`src/rtl/paridade_pkg.sv`:
```
`default_nettype none
// ============================================================================
// Module  : paridade_pkg
// Purpose : Definitions shared by both ends of the 5-bit parity-protected
//           code link: the frame state type, frame geometry constants and
//           the parity function. Transmitter and receiver both call
//           calc_paridade, so the two sides always agree on the parity bit.
// Ports   : none (package)
// Revision: 1.0 - initial release
// ============================================================================
package paridade_pkg;

  typedef enum logic [2:0] {
    IDLE   = 3'd0,
    START  = 3'd1,
    DATA   = 3'd2,
    PARITY = 3'd3,
    STOP   = 3'd4
  } state_t;

  localparam int DATA_BITS  = 5;
  localparam int FRAME_BITS = 8;

  // Even parity when odd=0: data plus parity bit hold an even number of ones.
  function automatic logic calc_paridade(input logic [4:0] data, input logic odd);
    return (^data) ^ odd;
  endfunction

endpackage
`default_nettype wire

```
`src/rtl/paridade_tx_baud.sv`:
```
`default_nettype none
// ============================================================================
// Module  : paridade_tx_baud
// Purpose : Bit-time counter for the parity transmitter. Counts
//           0..CLKS_PER_BIT-1 and pulses bit_done on the final count.
// Ports   : clk      - clock
//           rst      - synchronous active-high reset
//           clear    - restart the count (asserted on every state change)
//           bit_done - high during the last cycle of a bit-time
// Revision: 1.0 - initial release
// ============================================================================
module paridade_tx_baud #(
  parameter int CLKS_PER_BIT = 4
) (
  input  logic clk,
  input  logic rst,
  input  logic clear,
  output logic bit_done
);

  localparam logic [7:0] LAST_COUNT = 8'(CLKS_PER_BIT - 1);

  logic [7:0] count;

  // With CLKS_PER_BIT=1 the count stays 0 and bit_done is permanently high.
  assign bit_done = (count == LAST_COUNT);

  always_ff @(posedge clk) begin
    if (rst || clear || bit_done) begin
      count <= 8'd0;
    end else begin
      count <= count + 8'd1;
    end
  end

endmodule
`default_nettype wire

```
`src/rtl/paridade_tx.sv`:
```
`default_nettype none
// ============================================================================
// Module  : paridade_tx
// Purpose : Transmit side of the 5-bit parity code link. Accepts B1..B5 over
//           valid/ready, computes the parity bit and sends one frame:
//           start(0), B1..B5 (B1 first), parity, stop(1).
// Ports   : clk, rst          - clock, synchronous active-high reset
//           B1..B5            - code bits, B1 is the MSB
//           in_valid/in_ready - input handshake (in_ready high only in IDLE)
//           tx                - registered serial line, idles high
//           busy              - registered, high while a frame is in progress
//           bitparidade       - registered parity of the last accepted code
// Revision: 1.0 - initial release
// ============================================================================
module paridade_tx
  import paridade_pkg::*;
#(
  parameter int CLKS_PER_BIT = 4,
  parameter int ODD_PARITY   = 0
) (
  input  logic clk,
  input  logic rst,
  input  logic B1,
  input  logic B2,
  input  logic B3,
  input  logic B4,
  input  logic B5,
  input  logic in_valid,
  output logic in_ready,
  output logic tx,
  output logic busy,
  output logic bitparidade
);

  localparam logic [2:0] LAST_INDEX = 3'(DATA_BITS - 1);

  state_t     state, state_n;
  logic [4:0] shreg, shreg_n;
  logic [2:0] index, index_n;
  logic       par_n;
  logic       tx_n;
  logic       busy_n;
  logic       bit_done;
  logic       baud_clear;

  assign in_ready = (state == IDLE);

  // Keep the counter parked at 0 while idle so the start bit gets a full
  // bit-time, and restart it whenever the state changes.
  assign baud_clear = (state_n != state) || (state == IDLE);

  paridade_tx_baud #(
    .CLKS_PER_BIT(CLKS_PER_BIT)
  ) u_baud (
    .clk     (clk),
    .rst     (rst),
    .clear   (baud_clear),
    .bit_done(bit_done)
  );

  always_comb begin
    state_n = state;
    shreg_n = shreg;
    index_n = index;
    par_n   = bitparidade;

    unique case (state)
      IDLE: begin
        if (in_valid) begin
          shreg_n = {B1, B2, B3, B4, B5};
          par_n   = calc_paridade({B1, B2, B3, B4, B5}, 1'(ODD_PARITY));
          state_n = START;
        end
      end
      START: begin
        if (bit_done) begin
          state_n = DATA;
          index_n = 3'd0;
        end
      end
      DATA: begin
        if (bit_done) begin
          shreg_n = {shreg[3:0], 1'b0};
          if (index == LAST_INDEX) begin
            index_n = 3'd0;
            state_n = PARITY;
          end else begin
            index_n = index + 3'd1;
          end
        end
      end
      PARITY: begin
        if (bit_done) state_n = STOP;
      end
      STOP: begin
        if (bit_done) state_n = IDLE;
      end
      default: state_n = IDLE;
    endcase

    // tx is registered, so it is derived from the upcoming state/data so the
    // line level lines up with the state it belongs to.
    unique case (state_n)
      START:   tx_n = 1'b0;
      DATA:    tx_n = shreg_n[4];
      PARITY:  tx_n = par_n;
      default: tx_n = 1'b1;
    endcase

    busy_n = (state_n != IDLE);
  end

  always_ff @(posedge clk) begin
    if (rst) begin
      state       <= IDLE;
      shreg       <= 5'd0;
      index       <= 3'd0;
      bitparidade <= 1'b0;
      tx          <= 1'b1;
      busy        <= 1'b0;
    end else begin
      state       <= state_n;
      shreg       <= shreg_n;
      index       <= index_n;
      bitparidade <= par_n;
      tx          <= tx_n;
      busy        <= busy_n;
    end
  end

endmodule
`default_nettype wire

```
`config.mk`:
```
export PLATFORM = ihp-sg13g2
export DESIGN_NAME = paridade_tx
export DESIGN_NICKNAME = d
export VERILOG_FILES = /design/src/rtl/paridade_pkg.sv /design/src/rtl/paridade_tx_baud.sv /design/src/rtl/paridade_tx.sv
export SDC_FILE = /design/constraint.sdc
export NUM_CORES = 1
export LEC_CHECK = 0
export ABC_AREA = 1
export BUFFER_PORTS_ARGS = -buffer_cell sg13g2_buf_2
export CAP_MARGIN = 10
export CORE_AREA = 18 18 81 84
export CTS_BUF_LIST = sg13g2_buf_8
export DETAILED_ROUTE_END_ITERATION = 7
export DIE_AREA = 0 0 99 102
export PLACE_DENSITY = 0.77
export SYNTH_ARGS = -nofsm -noshare
export SYNTH_HDL_FRONTEND = slang
export SYNTH_HIERARCHICAL = 1
export SYNTH_SLANG_ARGS = --single-unit
```
`constraint.sdc`:
```
create_clock -name clk -period 1.6 [get_ports clk]
set_clock_uncertainty 0.2 [all_clocks]
set_input_delay 0.24 -clock clk [delete_from_list [all_inputs] [get_ports clk]]
set_output_delay 0.24 -clock clk [all_outputs]
set_load 0.05 [all_outputs]
```
# Word-level counts from Yosys, hierarchy flattened
# Cells that the tools add are included.
# word_totals
regBits	22
latch_bits	0
mem_bits_rw	0
rom_bits	0
inputBits	8
output_inout_bits	4
memories	0
# op_classes
add_sub_neg	2
n_mul	0
n_div	0
order_cmp	0
n_eq_ne	13
shifts	0
mux	17
bitwise_logic	0
reduce_logical	10
# ops
cell	count
3-bit 2-to-1 mux	9
3-bit one-hot mux with 5 select lines	1
3-bit by 2-bit equality test with 1-bit output, second input constant	4
5-bit 2-to-1 mux	2
5-bit one-hot mux with 2 select lines	1
8-bit by 1-bit adder with 8-bit output, second input constant	1
8-bit by 2-bit equality test with 1-bit output, second input constant	1
3-bit by 1-bit equality test with 1-bit output, second input constant	2
3-bit equality test, second input constant	2
3-bit one-hot mux with 2 select lines	1
3-bit AND reduction	2
5-bit parity	1
2-bit by 1-bit != test with 1-bit output, second input constant	2
2-bit nonzero test	2
3-bit by 1-bit adder with 3-bit output, second input constant	1
3-bit logical NOT	1
1-bit logical OR	3
3-bit != test	1
1-bit one-hot mux with 3 select lines	1
3-bit nonzero test	1
1-bit 2-to-1 mux	2
2-bit != test, second input constant	1

# Logic depth before layout (Yosys ltp)
# logic_depth
word_depth	8
ltp_mapped	12
mapped_depth_nobuf	12

# Modules after synthesis
# The synthesis kept the hierarchy.
# modules_own_cells
module	instances	cells_per_inst	area_per_inst_um2
paridade_tx	1	104	1455.0
paridade_tx_baud	1	44	713.1

# Least setup slack after synthesis
# Ideal clock, no wire load.
# synth_path
path_type	flip-flop to flip-flop
start	register u_baud.count[0]
end	register tx
arrival_ns	1.069
t_required_ns	1.282
setup_slack_ns	0.213
stages_incl_launch_ff	12
synth_period_minus_slack_ns	1.387
cell_sequence	dfrbpq_1 > nand2_1 > nor4_2 > inv_1 > nor3_1 > nand2_1 > inv_1 > a21oi_1 > nor2_1 > nor2_2 > inv_2 > nand2_2
# synth_via
elab_chain_cells	5
elab_cells_between_ends	12
# synth_rtl
element	line_no	rtl
from (decl)	paridade_tx_baud.sv:23	logic [7:0] count;
from (signal assigned)	paridade_tx_baud.sv:32	count <= count + 8'd1;
8-bit by 2-bit equality test with 1-bit output (*)	paridade_tx_baud.sv:26	assign bit_done = (count == LAST_COUNT);
net bit_done	paridade_tx.sv:43	logic bit_done;
3-bit 2-to-1 mux (on tied branches)	--	
3-bit one-hot mux with 5 select lines	paridade_tx.sv:67	unique case (state)
3-bit by 2-bit equality test with 1-bit output / 3-bit by 1-bit equality test with 1-bit output (equally long branches)	paridade_tx.sv:103	unique case (state_n)
1-bit one-hot mux with 3 select lines (*)	paridade_tx.sv:103	
to (signal assigned)	paridade_tx.sv:126	tx <= tx_n;
to (decl)	paridade_tx.sv:30	output logic tx,
# Mark *: on every way through the listed nets, which the timed path passes. The rest lies on a longest branch. The select of a mux whose other input is x is not followed.
# A chain may end at the register's enable or synchronous reset.

# Worst setup path in the final report
# layout_path
start	register u_baud.count[3]
end	register tx
# The elaborated chain is that of the path after synthesis.

==> impl_results.md <==
- Run status: completed
- Count of synthesis-stage warnings from yosys: 4
- Diodes inserted: 0
- Setup slack on the worst flop-to-flop path: 0.04 ns
- Cell-internal power: 1.028 mW
- Rows: 17
- Final net count: 202
- Worst-case vdd ir drop: 2.725 mV
- Metal3 usage in global routing: 7.841%
- Post-Syn Area: 2168 µm²
- Via count of the first global-routing pass: 1023
- Metal3 routed wirelength: 1.324 mm
- Global Route Usage Sum: around 5%
- Flip-flop and latch count after synthesis: 22
- Residual overflow from global routing: 0
- Layout Utilization: around two thirds
- Final WL: 3.294 mm
- GPL Wtd Cong: 0.4355
- Fill cells: 205
- Area growth, synth to finish: 22.01%
- Metal4 routed WL: 124 µm
- Net Sw Power: 198.0 µW
- Count of TritonRoute iterations in the first routing pass: 4
- Clock tree from TritonCTS: done
- Startpoint-to-endpoint class of the critical path: flip-flop to flip-flop
- Count of routing violations after the opening detailed-route iteration: 87
- Detailed Place HPWL: around 2.4 mm
- Final setup vio count: 0
- Endpoint of the worst-slack reg-to-reg timing path: tx
- Min-Delay Path Class: primary input to flip-flop
- Type of element launching the critical path: flip-flop
- Maximum number of pins on one net before global-route repair: 8
- Total number of clock tree sinks: 22
- Depth of the most critical reg-to-reg path: 13
- Reg2reg start: u_baud/count[3]
- Final Hold Vio Count: 0
- Die Area: 10100 µm²
- Maximum level of the CTS H-tree: 2
- Number of buffers added to fix hold violations after cts: 0
- Count of port buffers added during placement: 11
- GR Metal4 Demand/Resource: 0%
- Routed via count divided by cell count: a little over 5
- Worst-case clock buffer depth: 2
- Fraction of power spent switching nets: about 16%
- Number of top-level pins: 12
- End point of the worst hold path: shreg[4]
- Die Span X: 99 µm
- Max incr delay on CP: approximately 0.24 ns
- Insertion delay to the later sink of the worst-skew pair: between 0.1 and 0.15 ns
- Max-capacitance violation count: 0
- Initial core utilization: 54.07%
- Required time of the critical path: approximately 1.4 ns
- Fraction of power consumed by combinational cells: 7.3%
- Pre-CTS setup slack: 0.02399 ns
- Power density of the placed cells: 463.5 nW/µm²
- Routed wire per std cell: approximately 17 µm
- Via Count: 1008
- Proportion of layout cells with a drive suffix above 1: 22.68%
- Number of standard cells after synthesis: 148
- Slew of the pin with the lowest slew margin: 0.2191 ns
- Well tap count: 0
- Total Neg Setup Slack: 0 ns
- Unrepaired setup endpoints after global routing: true
- First-pass GRT wire length: 5.457 mm
- Critical-path cell list: inv_1, nand3_1, nor4_2, buf_1, nand2_2, buf_8, inv_8, nand2_2, o21ai_1, nor2_1, nor2_2, nand2_2, nand2_2
- CTS Buf Count: 5
- Minimum clock period after layout: 1.557 ns
- Highest net fanout along the worst path: 5
- Synth unique cells: 23
- Signal arrival time at the worst endpoint: 1.38 ns
- Number of antenna violations at the first check in global routing: 0
- Final antenna-violating net count: 0
- Sequential group share of total power: 62.9%
- Final clock period utilization by the worst path: 97.30%
- Crit path top cell by count: nand2_2
- Buffers & Inverters on Critical Path: 4
- Worst Hold Path Cells: 2
- Highest clock rate: approximately 640 MHz
- Worst max-slew margin expressed relative to the limit: between 90% and 100%
- Kind of cell with the highest combined delay on the critical path: simple AND/OR/NAND/NOR gates
- Busiest metal layer after global routing: Metal2
- Worst hold slack after final layout: 0.08251 ns
- Leak Pwr: 99.84 nW
- Max-fanout violation count: 0
- Commonest cells after routing, fill and taps aside: 22 x dfrbpq_1, 22 x tiehi, 21 x nand2_1
- Share of synthesized area occupied by flip-flops and latches: 49.71%
- Vertical die dimension: about 100 µm
- Slowest cell on the critical path: nor4_2
- Final routed DRC violation total: 0
- Metal2 track demand over resource: between 10% and 20%
- Final Max Tran Viols: 0
- Clock transition time at the flip-flop clock pins of the worst setup and hold paths: 0.03 ns
- Worst setup margin: between 0.04 and 0.05 ns
- Mean post-synth cell area: 14.65 µm²
- Clock network fraction of design power: 29.8%
- Kind of end point of the critical path: flip-flop
- Min-Delay Startpoint: rst
- Metal2 Routed Length: 1.844 mm
- Std-Cell Core Area: 4010 µm²
- CTS root buffer: buf_8
kinds of logic after synthesis:
group	synth area share, %
AOI/OAI and AO/OA	9.197
other	0.6695
DFF	49.71
buffers and inverters	7.365
and+or+nand+nor	30.38
xor gates and xnor gates	2.678
cell usage after synthesis (all sizes together):
| cell type | n | area [µm²] |
|---|---|---|
| nand4 | 1 | 10.89 |
| nor3 | 6 | 68.95 |
| inv | 23 | 136.1 |
| nand3b | 1 | 12.70 |
| a21oi | 10 | 90.72 |
| nor4 | 1 | 21.77 |
| nand3 | 8 | 72.58 |
| nor2b | 3 | 27.22 |
| xnor2 | 2 | 29.03 |
| xor2 | 2 | 29.03 |
| nand2b | 5 | 45.36 |
| tiehi | 2 | 14.52 |
| dfrbpq | 22 | 1078 |
| buf | 1 | 23.59 |
| a22oi | 5 | 54.24 |
| o21ai | 6 | 54.43 |
| nand2 | 30 | 239.5 |
| nor2 | 20 | 159.7 |
state kept, by name, summed over array words and instances (netlist names):
| register | count |
|---|---|
| bitparidade | 1 |
| busy | 1 |
| index | 3 |
| shreg | 5 |
| state | 3 |
| tx | 1 |
| u_baud/count | 8 |
metrics by stage:
stage | power [mW] | cell area, µm² | std cells
after floorplan | 0.8396 | 2313 | 168
after global placement | 0.8598 | 2419 | 182
after detailed placement | 0.8619 | 2419 | 182
after CTS | 1.233 | 2562 | 191
after global routing | 1.276 | 2645 | 194
final | 1.226 | 2645 | 194
routing by layer:
| layer | up-vias | part of all wire, % |
|---|---|---|
| Metal5 | - | 0 |
| Metal4 | 0 | 3.8 |
| Metal3 | 24 | 40 |
| Metal2 | 429 | 56 |
| Metal1 | 555 | - |
power groups by stage:
stage	Sequential (mW)	Combinational (mW)	Clock, mW
4_1_cts	0.771	0.0854	0.376
2_1_floorplan	0.786	0.0534	0
5_1_grt	0.773	0.100	0.403
3_5_place_dp	0.777	0.0847	0
6_report	0.772	0.0895	0.365
3_3_place_gp	0.777	0.0831	0
layout make-up:
| cell class | instances | area, µm² | area share (%) |
|---|---|---|---|
| inverters | 23 | 152.4 | 5.761 |
| multi-input cells | 100 | 945.3 | 35.73 |
| clock buffers | 5 | 117.9 | 4.458 |
| clock inverters | 2 | 10.89 | 0.4115 |
| repair buffers | 20 | 181.4 | 6.859 |
| tie cells | 22 | 159.7 | 6.036 |
| flip-flops and latches | 22 | 1078 | 40.74 |
timing repair:
| item | 4_1_cts | 5_1_grt |
|---|---|---|
| setup buffers | 2 | 3 |
| gates resized for setup | 0 | 14 |
| pin swaps | 1 | 6 |
| setup endpoints to repair | 1 | 12 |
worst max-delay path by stage:
stage	startpoint	endpoint	slack (ns)	depth (start not counted)
2_1_floorplan	u_baud/count[0]	tx	0.21	11
3_3_place_gp	u_baud/count[0]	tx	0.09	11
3_5_place_dp	u_baud/count[0]	tx	0.02	11
4_1_cts	u_baud/count[4]	tx	0.04	12
5_1_grt	u_baud/count[3]	tx	-0.05	13
6_report	u_baud/count[3]	tx	0.04	13
(Power assumes the default switching activity.)
